File: src/rtl/input_pkg.sv
// Shared types and sizing helpers for the button event path.
package input_pkg;

    typedef enum logic [1:0] {
        IDLE,
        PRESSED,
        REPEAT
    } btn_state_t;

    // Tick counter must hold the larger of the two reload values.
    function automatic int cnt_width(input int hold_delay, input int repeat_period);
        int max_load;
        max_load = (hold_delay > repeat_period) ? hold_delay : repeat_period;
        return $clog2(max_load + 1);
    endfunction

    // A divide-by-one prescaler still needs a one-bit register.
    function automatic int div_width(input int tick_div);
        return (tick_div > 1) ? $clog2(tick_div) : 1;
    endfunction

endpackage

File: src/rtl/button_channel.sv
// One button: two-flop synchroniser, press/hold/repeat FSM and its tick counter.
//   state   | meaning
//   IDLE    | button released, no events pending
//   PRESSED | held, counting ticks towards the first repeat
//   REPEAT  | held, emitting a repeat every RepeatPeriod ticks
module button_channel
    import input_pkg::*;
#(
    parameter int HoldDelay    = 500,
    parameter int RepeatPeriod = 100
) (
    input  logic clock,
    input  logic reset,
    input  logic btn_in,
    input  logic tick,
    output logic held,
    output logic pressed,
    output logic released,
    output logic repeated
);

    localparam int CntW = cnt_width(HoldDelay, RepeatPeriod);
    localparam logic [CntW-1:0] HoldLoad = CntW'(HoldDelay);
    localparam logic [CntW-1:0] RepLoad  = CntW'(RepeatPeriod);
    localparam logic [CntW-1:0] CntOne   = CntW'(1);

    logic            s1_q, s2_q;
    btn_state_t      state_q, state_d;
    logic [CntW-1:0] cnt_q, cnt_d;
    logic            held_q, held_d;
    logic            pressed_q, pressed_d;
    logic            released_q, released_d;
    logic            repeated_q, repeated_d;

    always_ff @(posedge clock) begin
        if (reset) begin
            s1_q       <= 1'b0;
            s2_q       <= 1'b0;
            state_q    <= IDLE;
            cnt_q      <= '0;
            held_q     <= 1'b0;
            pressed_q  <= 1'b0;
            released_q <= 1'b0;
            repeated_q <= 1'b0;
        end else begin
            s1_q       <= btn_in;
            s2_q       <= s1_q;
            state_q    <= state_d;
            cnt_q      <= cnt_d;
            held_q     <= held_d;
            pressed_q  <= pressed_d;
            released_q <= released_d;
            repeated_q <= repeated_d;
        end
    end

    always_comb begin
        state_d    = state_q;
        cnt_d      = cnt_q;
        pressed_d  = 1'b0;
        released_d = 1'b0;
        repeated_d = 1'b0;
        case (state_q)
            IDLE: begin
                if (s2_q) begin
                    state_d   = PRESSED;
                    cnt_d     = HoldLoad;
                    pressed_d = 1'b1;
                end
            end
            PRESSED, REPEAT: begin
                // Release wins over a coincident tick, so no repeat in that cycle.
                if (!s2_q) begin
                    state_d    = IDLE;
                    released_d = 1'b1;
                end else if (tick) begin
                    if (cnt_q == CntOne) begin
                        state_d    = REPEAT;
                        cnt_d      = RepLoad;
                        repeated_d = 1'b1;
                    end else begin
                        cnt_d = cnt_q - CntOne;
                    end
                end
            end
            default: state_d = IDLE;
        endcase
        held_d = (state_d != IDLE);
    end

    assign held     = held_q;
    assign pressed  = pressed_q;
    assign released = released_q;
    assign repeated = repeated_q;

endmodule

File: src/rtl/button_events.sv
// Per-button press/release/repeat event generator with a shared free-running tick prescaler.
module button_events
    import input_pkg::*;
#(
    parameter int Width        = 8,
    parameter int TickDiv      = 1000,
    parameter int HoldDelay    = 500,
    parameter int RepeatPeriod = 100
) (
    input  logic             clock,
    input  logic             reset,
    input  logic [Width-1:0] btn_in,
    output logic [Width-1:0] held,
    output logic [Width-1:0] pressed,
    output logic [Width-1:0] released,
    output logic [Width-1:0] repeated
);

    localparam int DivW = div_width(TickDiv);
    localparam logic [DivW-1:0] DivLoad = DivW'(TickDiv - 1);

    logic [DivW-1:0] div_q, div_d;
    logic            tick;

    assign tick  = (div_q == '0);
    assign div_d = tick ? DivLoad : div_q - DivW'(1);

    always_ff @(posedge clock) begin
        if (reset) begin
            div_q <= DivLoad;
        end else begin
            div_q <= div_d;
        end
    end

    for (genvar g = 0; g < Width; g++) begin : g_chan
        button_channel #(
            .HoldDelay   (HoldDelay),
            .RepeatPeriod(RepeatPeriod)
        ) u_chan (
            .clock   (clock),
            .reset   (reset),
            .btn_in  (btn_in[g]),
            .tick    (tick),
            .held    (held[g]),
            .pressed (pressed[g]),
            .released(released[g]),
            .repeated(repeated[g])
        );
    end

endmodule
File: config.mk
export PLATFORM = ihp-sg13g2
export DESIGN_NAME = button_events
export DESIGN_NICKNAME = d
export VERILOG_FILES = /design/src/rtl/input_pkg.sv /design/src/rtl/button_channel.sv /design/src/rtl/button_events.sv
export SDC_FILE = /design/constraint.sdc
export NUM_CORES = 1
export LEC_CHECK = 0
export BUFFER_PORTS_ARGS = -buffer_cell sg13g2_buf_4
export CELL_PAD_IN_SITES_DETAIL_PLACEMENT = 2
export CELL_PAD_IN_SITES_GLOBAL_PLACEMENT = 2
export CORE_ASPECT_RATIO = 0.8
export CORE_MARGIN = 25
export CORE_UTILIZATION = 41
export CTS_BUF_LIST = sg13g2_buf_16
export CTS_CLUSTER_SIZE = 4
export DETAILED_ROUTE_END_ITERATION = 6
export PLACE_DENSITY_LB_ADDON = 0.1
export SLEW_MARGIN = 20
export SYNTH_ARGS = -nofsm -noshare
export SYNTH_HDL_FRONTEND = slang
export SYNTH_SLANG_ARGS = --single-unit
export TNS_END_PERCENT = 50
File: constraint.sdc
create_clock -name clock -period 1.86 [get_ports clock]
set_input_delay 0.186 -clock clock [delete_from_list [all_inputs] [get_ports clock]]
set_output_delay 0.186 -clock clock [all_outputs]
set_load 0.05 [all_outputs]
Yosys cells after proc, flatten, opt, wreduce, memory -nomap -nowiden. Cells that the tools add are included. Widths: inputs -> output; s select.

Add/sub/neg operators: 9. Reduce and logical (&&, ||, !) cells: 66. Bitwise logic cells: 25. Multiplexer cells: 104. Equal/unequal tests: 48.

Operator list (count): $mux 9 (32); $pmux 9 s2 (8); $eq 9x1->1 const B (8); $sub 9x1->9 const B (8); $mux 2 (32); $reduce_or 2->1 (25); $ne 2x1->1 const B (16); $pmux 2 s2 (8); $reduce_and 4->1 (8); $reduce_bool 2->1 (16); $reduce_or 4->1 (8); $not 1->1 (25); $mux 1 (24); $eq 2x1->1 const B (8); $eq 2x2->1 const B (8); $logic_not 2->1 (8); $ne 2x2->1 const B (8); $logic_not 10->1 (1); $sub 10x1->10 const B (1).

Flip-flop bits (word level): 146. Logic and storage cells: 317. Output and inout bits: 32. Input port bits: 10.

Depth between registers and ports, before layout. Gate-level depths: netlist (run 1).

Depth after elaboration: 6. Mapped depth: 9. Depth with buffers taken out: 5.

Modules after synthesis. Synthesis (run 1) repeated with hierarchy kept, for this count alone.

Cell total of the unflattened synthesis: 827. Area total of the unflattened synthesis: 13858.2 um^2.

Modules (own cells, without submodules): button_channel at g_chan[0].u_chan ... (sequential area each 832.8 um^2, area each 1614.8 um^2, cells each 99, times used 5); button_channel at g_chan[6].u_chan ... (sequential area each 832.8 um^2, area each 1714.6 um^2, cells each 103, times used 2); button_channel at g_chan[5].u_chan (sequential area each 832.8 um^2, area each 1493.3 um^2, cells each 84, times used 1); button_events (sequential area each 489.9 um^2, area each 861.8 um^2, cells each 42, times used 1).

Worst setup path after synthesis (run 1). OpenSTA, ideal clock, no wires.

Kind: register -> register. From: register div_q[0]. To: register g_chan[2].u_chan.cnt_q[3]. Setup time: 0.140 ns. Data required time: 1.720 ns. Setup slack: 0.570 ns. Stages on the path, launching flop included: 9. Arrival time: 1.150 ns. Cells stage by stage: dfrbpq_1 > buf_8 > or4_1 > buf_4 > nor3_2 > buf_8 > nand4_1 > and2_1 > a221oi_1.

Cells in the longest elaborated chain, start to end: 3.

Ends and longest elaborated chain: from (decl) (RTL line button_events.sv:22) `logic [DivW-1:0] div_q, div_d;`; from (signal assigned) (RTL line button_events.sv:30) `div_q <= DivLoad;`; from (signal assigned) (RTL line button_events.sv:32) `div_q <= div_d;`; $logic_not 10->1 (RTL line button_events.sv:25) `assign tick = (div_q == '0);`; $ne 2x2->1 (no line); $reduce_and 4->1 (no line); to (signal assigned) (RTL line button_channel.sv:49) `cnt_q <= cnt_d;`; to (decl) (RTL line button_channel.sv:29) `logic [CntW-1:0] cnt_q, cnt_d;`.

No other way between the ends. A chain may end at the register's enable or synchronous reset.

Worst setup path after layout (run 1).
From: register div_q[6]. To: register g_chan[4].u_chan.cnt_q[8].

Cells in the longest elaborated chain, start to end: 3.

Ends and longest elaborated chain (RTL line): $logic_not 10->1 (button_events.sv:25); $ne 2x2->1 (no line); $reduce_and 4->1 (no line); to (signal assigned) (button_channel.sv:49); to (decl) (button_channel.sv:29).

No other way between the ends.

==> flow_summary.yaml, run 1 <==
outcome:
  status: "finished, violations left"
  violations: "fanout limit"
floorplanning:
  die_h_microns: 214.6
  coreArea_sq_mm: 0.03331
  fp-row-count: 43
  num_tap_cells: 0
  dieArea_sq_mm: 0.05488
  num_io_pins: 42
  die_x_microns: 255.7
  start_util: 0.4168
critical_path:
  crit_required_ns: 2.01
  cp_slowest_cell: "nor4_1"
  cp_cell_sequence: "nor4_1 > buf_1 > nand3_1 > buf_1 > nor4_1 > o21ai_1 > a221oi_1"
  critPathMaxStageDelay_ns: 0.32
  crit_type: "reg2reg"
  start_kind: "flip-flop"
  ff2ff_setup_slack_ns: 0.23
  cp_max_fo: 8
  crit_arrival_ns: 1.78
  worstSetupEndpointType: "flip-flop"
synthesis:
  synth_mux_area_frac: 0.01438
  ys_seq_area_frac: 0.5152
  yosys-top-cells-area: "dfrbpq_1 52%, nor3_1 4.9%, a21oi_1 4.4%"
  ys_types: 33
  yosys_warnings: 1
  synth_xor_area_frac: 0.02196
  ys.flop_type: "dfrbpq_1"
  syn_area_sq_mm: 0.01388
  yosys.area.top_type_share: 0.5152
  syn_inst: 870
  synth.avg_cell_area_sq_um: 15.96
  yosysTopAreaCell: "dfrbpq_1"
  yosys.area_share.simple: 0.2683
  synth_comb_area_leader: "simple AND/OR/NAND/NOR gates"
  synth-compound-area-share: 0.1024
  ys_seq_elements: 146
drt:
  drtIter0Drc: 330
  drc_errors: 0
  viasPerCell: 6.017
  ant_nets: 0
  routedWlPerCell_microns: 27.79
  detail_route.first_pass.iterations: 6
  vias: 6384
  wl_microns: 29480
timing:
  slew-limit-headroom: 0.8244
  drv_slew: 0
  fin_worst_skew_ns: 0.006714
  fin_setup_tns_ns: 0
  setup-violations-final: 0
  max_freq_ghz: 0.6130
  drv_fanout: 1
  finalHoldViolCount: 0
  worst_pin_slew_ns: 0.4403
  rsz0062_at_grt: "no"
  finalCriticalPeriod_ns: 1.631
  period_share: 0.8771
cts:
  ctsHoldBuffers: 0
  clk_pin_slew_ns: 0.02
  numCtsBuffers: 49
  htreeDepth: 5
  cts.sinks: 146
  clock_latency_ns: 0.29
  cts_max_path_buffers: 3
  cts_resized: 0
  ctsRootBufferMaster: "buf_16"
  postCtsSetupBuffers: 0
  cts_tree: "built"
finish:
  fin_nets: 1059
  antenna_cells: 0
  drive_above_1_share: 0.09048
  syn2layout_area_growth_pct: 24.63
  final_area_sq_mm: 0.01730
  n_fill_cell: 2062
  layout_common_cells: "146 x dfrbpq_1, 146 x tiehi, 75 x nor3_1, 67 x a21oi_1, 63 x nand2_1"
placement:
  globalplace.congestion: 0.4867
  dp_hpwl_microns: 21270
  port_buffers: 41
  dpl-instance-area_sq_mm: 0.01501
global_routing:
  grt_pass1_vias: 6973
  grt_use_total: 0.07257
  overflow: 0
  grt_max_degree: 17
  grt_pass1_wl_microns: 47170
  grt_antenna_before_repair: 0
power_and_ir_drop:
  p_leak_nw: 1091
  powerDensity_mw_per_mm2: 574.6
  peakVddDrop_v: 0.01081
hold_path:
  hold_path_class: "in2reg"
flow_run:
  cap_viol_max_count: 0
-- per-layer routing --
layer,GRT usage,wire [microns]
Metal5,0,13
Metal4,0.0004021,449
Metal3,0.1057,11950
Metal2,0.1945,17060
-- final cells by class --
cell class	instances	area, sq um	area share
sequential	146	7152	0.4133
multi-input combinational	578	5652	0.3266
clock buffer	49	2223	0.1284
tie	146	1060	0.06124
timing repair buffer	81	885.4	0.05117
inverter	47	255.8	0.01478
clock inverter	14	76.20	0.004404
-- critical path, delay by kind of cell, from the launching register on --
family	cells	cell delay, ns
flops	1	0.22
simple gates	3	0.63
compound gates	2	0.25
buf+inv	2	0.39
-- registers in the layout, summed over array words and instances (netlist names) --
name and cells:
div_q 10, g_chan.u_chan.cnt_q 72, g_chan.u_chan.held 8, g_chan.u_chan.state_q 16, g_chan.u_chan.released 8, g_chan.u_chan.s1_q 8, g_chan.u_chan.repeated 8, g_chan.u_chan.pressed 8
g_chan.u_chan.s2_q 8
-- cell usage after synthesis (13+ instances only) --
cell type  instances
nor3_1            75
o21ai_1           56
or2_1             16
buf_1             76
a221oi_1          13
nand3_1           33
and2_1            14
nand2_1           63
dfrbpq_1         146
nand4_1           20
a21oi_1           67
nor4_1            38
buf_2             15
nor2_1            48
nor2b_1           41
inv_1             47
-- cell families (layout without fill, tap and decap cells) --
kind of cell    after synthesis  in the layout
xor+xnor                     21             21
simple gates                400            400
flops                       146            146
compound gates              146            146
mux                          11             11
other cells                   1            146
buf+inv                     145            191
-- per-stage QoR --
| step | hold WS (ns) | util | power, mW | cells | setup slack [ns] |
|---|---|---|---|---|---|
| detailed placement | 0.2530 | 0.4504 | 4.758 | 998 | 0.2272 |
| CTS | 0.02293 | 0.5194 | 9.988 | 1061 | 0.2131 |
| global route | 0.02326 | 0.5194 | 10.20 | 1061 | 0.05154 |
| floorplan | 0.2464 | - | 4.661 | 1015 | 0.5704 |
| finish | 0.05304 | 0.5194 | 9.942 | 1061 | 0.2286 |
| global placement | 0.2492 | 0.4504 | 4.735 | 998 | 0.3238 |
-- where the power goes --
group / internal [mW] / switching (mW)
logic: 0.115 / 0.225
registers: 4.35 / 0.0566
clock network: 3.83 / 1.37
-- path summary, 6_finish.rpt --
path,endpoint,cells after the start,from
setup / recovery,g_chan[4].u_chan.cnt_q[8],7,div_q[6]
hold / removal,g_chan[2].u_chan.s1_q,2,btn_in[2]
setup reg to reg,g_chan[4].u_chan.cnt_q[8],7,div_q[6]
hold reg to reg,g_chan[0].u_chan.s2_q,1,g_chan[0].u_chan.s1_q
No activity file was read; power rests on OpenSTA's default activity.
==> run 2: changes to the inputs <==
--- a/config.mk
+++ b/config.mk
@@ -14,7 +14,7 @@
 export CTS_BUF_LIST = sg13g2_buf_16
 export CTS_CLUSTER_SIZE = 4
 export DETAILED_ROUTE_END_ITERATION = 6
-export PLACE_DENSITY_LB_ADDON = 0.1
+export PLACE_DENSITY = 0.89
 export SLEW_MARGIN = 20
 export SYNTH_ARGS = -nofsm -noshare
 export SYNTH_HDL_FRONTEND = slang
==> flow_summary.yaml, run 2 (same netlist as run 1, synthesis figures left out) <==
outcome:
  status: "finished, violations left"
  violations: "fanout limit"
finish:
  multi_input_area_sq_mm: 0.005652
  syn2layout_area_growth_pct: 24.91
  final_area_sq_mm: 0.01734
  fin_nets: 1064
  largest-register: "g_chan.u_chan.cnt_q"
  reg_top3: "g_chan.u_chan.cnt_q x72, g_chan.u_chan.state_q x16, div_q x10"
  drive_above_1_share: 0.09099
  largest_reg_flops: 72
  final_core_utilization: 0.5206
  regArea_sq_mm: 0.007152
  antenna_cells: 0
  layout_common_cells: "146 x dfrbpq_1, 146 x tiehi, 75 x nor3_1, 67 x a21oi_1, 63 x nand2_1"
  n_fill_cell: 2045
  stdcell_count: 1066
placement:
  dp_cells: 1003
  dp_hpwl_microns: 20400
  port_buffers: 41
  dpl-instance-area_sq_mm: 0.01504
  globalplace.congestion: 0.4833
  dp_slack_ns: 0.2846
critical_path:
  crit_required_ns: 2.01
  crit_type: "reg2reg"
  ff2ff_setup_slack_ns: 0.17
  start_kind: "flip-flop"
  worstSetupEndpointType: "flip-flop"
  cp_max_fo: 8
  crit_arrival_ns: 1.84
power_and_ir_drop:
  total_power_mw: 9.984
  p_leak_nw: 1093
  peakVddDrop_v: 0.009121
  powerDensity_mw_per_mm2: 575.7
floorplanning:
  num_io_pins: 42
  die_h_microns: 214.6
  fp-row-count: 43
  start_util: 0.4168
  coreArea_sq_mm: 0.03331
  num_tap_cells: 0
  die_x_microns: 255.7
  dieArea_sq_mm: 0.05488
drt:
  ant_nets: 0
  detail_route.first_pass.iterations: 4
  drc_errors: 0
  vias: 6480
  wl_microns: 30770
  routedWlPerCell_microns: 28.86
  drtIter0Drc: 372
  wl_metal4_microns: 396
  drt-metal2-wl_microns: 17650
  viasPerCell: 6.079
  wl_metal3_microns: 12710
cts:
  cts_resized: 0
  ctsHoldBuffers: 0
  htreeDepth: 5
  ctsRootBufferMaster: "buf_16"
  cts_tree: "built"
  cts.sinks: 146
  postCtsSetupBuffers: 0
  clock_latency_ns: 0.29
  clk_pin_slew_ns: 0.02
  cts_max_path_buffers: 3
  numCtsBuffers: 49
timing:
  worst_pin_slew_ns: 0.4855
  period_share: 0.9068
  fin_setup_tns_ns: 0
  finalHoldViolCount: 0
  drv_slew: 0
  setup_slack_ns: 0.1733
  rsz0062_at_grt: "no"
  fin_worst_skew_ns: 0.006461
  max_freq_ghz: 0.5929
  drv_fanout: 1
  finalCriticalPeriod_ns: 1.687
  setup-violations-final: 0
  hold_ws_ns: 0.05100
  slew-limit-headroom: 0.8064
global_routing:
  grt_max_degree: 17
  overflow: 0
  grt_pass1_wl_microns: 49140
  grt_use_total: 0.07609
  grt_pass1_vias: 7121
  grt_antenna_before_repair: 0
flow_run:
  cap_viol_max_count: 0
hold_path:
  hold_path_class: "in2reg"
[run 2: metal layers]
| metal | share of wire | track usage |
|---|---|---|
| Metal2 | 0.57 | 0.1998 |
| Metal3 | 0.41 | 0.1138 |
| Metal4 | 0.013 | 0.0006433 |
| Metal5 | 0.00016 | 0 |
[run 2: worst max-delay path, stage by stage (launching register included)]
cell and delay (ns):
dfrbpq_1 0.22, nor4_1 0.33, buf_1 0.25, nand4_1 0.16
nand3_1 0.14, buf_1 0.20, nand3b_1 0.15, a21oi_1 0.10
[run 2: final cells by class]
class / instances / area share
tie cells: 146 / 0.06110
flip-flops and latches: 146 / 0.4124
multi-input cells: 578 / 0.3259
clock inverters: 14 / 0.004394
clock buffers: 49 / 0.1282
inverters: 47 / 0.01475
repair buffers: 86 / 0.05325
[run 2: worst paths after layout]
| check | startpoint | end | depth (start not counted) |
|---|---|---|---|
| setup / recovery | div_q[6] | g_chan[7].u_chan.cnt_q[8] | 7 |
| hold / removal | btn_in[4] | g_chan[4].u_chan.s1_q | 2 |
| hold reg to reg | g_chan[3].u_chan.s1_q | g_chan[3].u_chan.s2_q | 1 |
| setup reg to reg | div_q[6] | g_chan[7].u_chan.cnt_q[8] | 7 |
[run 2: power breakdown]
group,internal (mW),switching (mW)
Combinational,0.115,0.230
Clock,3.83,1.40
Sequential,4.35,0.0589
Total,8.30,1.69
==> run 3: changes to the inputs <==
--- a/config.mk
+++ b/config.mk
@@ -5,16 +5,17 @@
 export SDC_FILE = /design/constraint.sdc
 export NUM_CORES = 1
 export LEC_CHECK = 0
+export ABC_AREA = 1
 export BUFFER_PORTS_ARGS = -buffer_cell sg13g2_buf_4
 export CELL_PAD_IN_SITES_DETAIL_PLACEMENT = 2
 export CELL_PAD_IN_SITES_GLOBAL_PLACEMENT = 2
-export CORE_ASPECT_RATIO = 0.8
+export CORE_ASPECT_RATIO = 1.25
 export CORE_MARGIN = 25
-export CORE_UTILIZATION = 41
+export CORE_UTILIZATION = 39
 export CTS_BUF_LIST = sg13g2_buf_16
 export CTS_CLUSTER_SIZE = 4
 export DETAILED_ROUTE_END_ITERATION = 6
-export PLACE_DENSITY = 0.89
+export PLACE_DENSITY = 0.88
 export SLEW_MARGIN = 20
 export SYNTH_ARGS = -nofsm -noshare
 export SYNTH_HDL_FRONTEND = slang
==> flow_summary.yaml, run 3 <==
cts:
  ctsHoldBuffers: 0
  numCtsBuffers: 49
  cts_tree: "built"
  clock_latency_ns: 0.29
  ctsRootBufferMaster: "buf_16"
  clk_pin_slew_ns: 0.02
  postCtsSetupBuffers: 0
  cts.sinks: 146
  htreeDepth: 5
  cts_max_path_buffers: 3
  cts_resized: 0
global_routing:
  grt_pass1_wl_microns: 48950
  overflow: 0
  grt_use_total: 0.07197
  grt_max_degree: 17
  grt_pass1_vias: 7290
  grt_antenna_before_repair: 0
power_and_ir_drop:
  p_sw_mw: 1.773
  peakVddDrop_v: 0.01819
  switching_share: 0.1747
  pwr-share-seq: 0.437
  clkPwrFrac: 0.513
  internal_power_mw: 8.376
  p_leak_nw: 1152
  combinationalPowerShare: 0.050
  powerDensity_mw_per_mm2: 567.7
drt:
  routedWlPerCell_microns: 24.27
  vias: 6630
  detail_route.first_pass.iterations: 5
  wl_microns: 30240
  ant_nets: 0
  drc_errors: 0
  drtIter0Drc: 338
  viasPerCell: 5.321
synthesis:
  ys.flop_type: "dfrbpq_1"
  synthTopCellsByCount: "216 x nor2_1, 185 x nand2_1, 146 x dfrbpq_1"
  synth.most_common_cell: "nor2_1"
  yosys-top-cells-area: "dfrbpq_1 51%, nor2_1 11%, nand2_1 9.5%"
  yosys.area.top_type_share: 0.5084
  yosys_warnings: 1
  ys_seq_elements: 146
  ys_types: 29
  syn_area_sq_mm: 0.01407
  ys_seq_area_frac: 0.5084
  syn_inst: 1001
  synth.avg_cell_area_sq_um: 14.05
  yosysTopAreaCell: "dfrbpq_1"
critical_path:
  cp_max_fo: 8
  crit_type: "reg2reg"
  cp_slowest_cell: "dfrbpq_1"
  cp_common_cell: "nand2_1"
  cp_num_buf_inv: 2
  cp_cell_sequence: "nor2_2 > nand4_1 > nor3_2 > nand4_1 > buf_1 > buf_1 > nand2_2 > nand2_1 > nand2_1 > nand2_1 > nor2b_1"
  crit_family: "simple AND/OR/NAND/NOR gates"
  r2r-start: "div_q[0]"
  crit_required_ns: 2.01
  critPathMaxStageDelay_ns: 0.20
  ff2ff_setup_slack_ns: 0.27
  start_kind: "flip-flop"
  worstSetupEndpointType: "flip-flop"
  crit_arrival_ns: 1.74
  setup.worst_path.start: "div_q[0]"
floorplanning:
  die_x_microns: 219.9
  die_h_microns: 262.3
  coreArea_sq_mm: 0.03513
  num_io_pins: 42
  num_tap_cells: 0
  dieArea_sq_mm: 0.05768
  fp-row-count: 55
  start_util: 0.4005
finish:
  largest_reg_flops: 72
  reg_top3: "g_chan.u_chan.cnt_q x72, g_chan.u_chan.state_q x16, div_q x10"
  drive_above_1_share: 0.09230
  fin_nets: 1244
  final_area_sq_mm: 0.01788
  largest-register: "g_chan.u_chan.cnt_q"
  antenna_cells: 0
  layout_commonest_cell: "nor2_1"
  layout_common_cells: "216 x nor2_1, 185 x nand2_1, 146 x dfrbpq_1, 146 x tiehi, 110 x inv_1"
  syn2layout_area_growth_pct: 27.11
  n_fill_cell: 2276
placement:
  dp_hpwl_microns: 21440
  globalplace.congestion: 0.4922
  dpl-instance-area_sq_mm: 0.01558
  port_buffers: 41
  dp_slack_ns: 0.3090
timing:
  period_share: 0.8558
  slew-limit-headroom: 0.8605
  finalHoldViolCount: 0
  rsz0062_at_grt: "no"
  fin_worst_skew_ns: 0.005619
  setup_slack_ns: 0.2681
  drv_fanout: 1
  max_freq_ghz: 0.6282
  fin_setup_tns_ns: 0
  finalCriticalPeriod_ns: 1.592
  setup-violations-final: 0
  worst_pin_slew_ns: 0.3497
  drv_slew: 0
flow_run:
  cap_viol_max_count: 0
hold_path:
  hold_path.startpoint: "btn_in[5]"
  hold_path_class: "in2reg"
outcome:
  status: "finished, violations left"
  violations: "fanout limit"
-- run 3: changes by cell type after synthesis, moves of 37 or more --
cell,change
nand2_1,+122
o21ai_1,-37
inv_1,+49
nand3_1,+47
a21oi_1,-43
nor2_1,+168
-- run 3: area by class of cell --
| cell class | instances | area, sq um | area share |
|---|---|---|---|
| inverter | 96 | 522.5 | 0.02922 |
| clock buffer | 49 | 2223 | 0.1243 |
| sequential | 146 | 7152 | 0.4000 |
| timing repair buffer | 89 | 948.9 | 0.05307 |
| clock inverter | 14 | 76.20 | 0.004262 |
| tie | 146 | 1060 | 0.05926 |
| multi-input combinational | 706 | 5899 | 0.3299 |
-- run 3: path summary, 6_finish.rpt --
kind                                                  end  depth (start not counted)
worst max-delay path            g_chan[0].u_chan.cnt_q[2]                         11
worst min-delay path                g_chan[5].u_chan.s1_q                          2
worst max register to register  g_chan[0].u_chan.cnt_q[2]                         11
worst min register to register      g_chan[3].u_chan.s2_q                          1
-- run 3: stage by stage --
step	util	hold WS (ns)	cells	power, mW
after floorplan	-	0.2464	1146	4.806
after global placement	0.4434	0.2478	1182	4.930
after detailed placement	0.4436	0.2537	1183	4.954
after CTS	0.5090	0.01542	1246	10.20
after global routing	0.5090	0.01319	1246	10.44
final	0.5090	0.05102	1246	10.15
-- run 3: layer usage --
metal / vias to the layer above / routed length, microns / global-route usage
Metal5: - / 0 / 0
Metal4: 0 / 255 / 0
Metal3: 47 / 11220 / 0.09525
Metal2: 2980 / 18770 / 0.2045
Metal1: 3603 / - / -
-- run 3: kinds of logic (layout without fill, tap and decap cells) --
group / Yosys count / after routing / synth area share
compound gates: 57 / 57 / 0.04140
xor+xnor: 13 / 13 / 0.01341
buf+inv: 148 / 248 / 0.07171
flops: 146 / 146 / 0.5084
other cells: 1 / 146 / 0.0005159
simple gates: 636 / 636 / 0.3645
-- run 3: power groups by stage --
stage                     Combinational, mW  Clock [mW]  Sequential, mW
after floorplan                       0.367           0            4.44
after global placement                0.473           0            4.46
after detailed placement              0.494           0            4.46
after CTS                             0.508        5.26            4.43
after global routing                  0.584        5.41            4.44
final                                 0.510        5.21            4.43
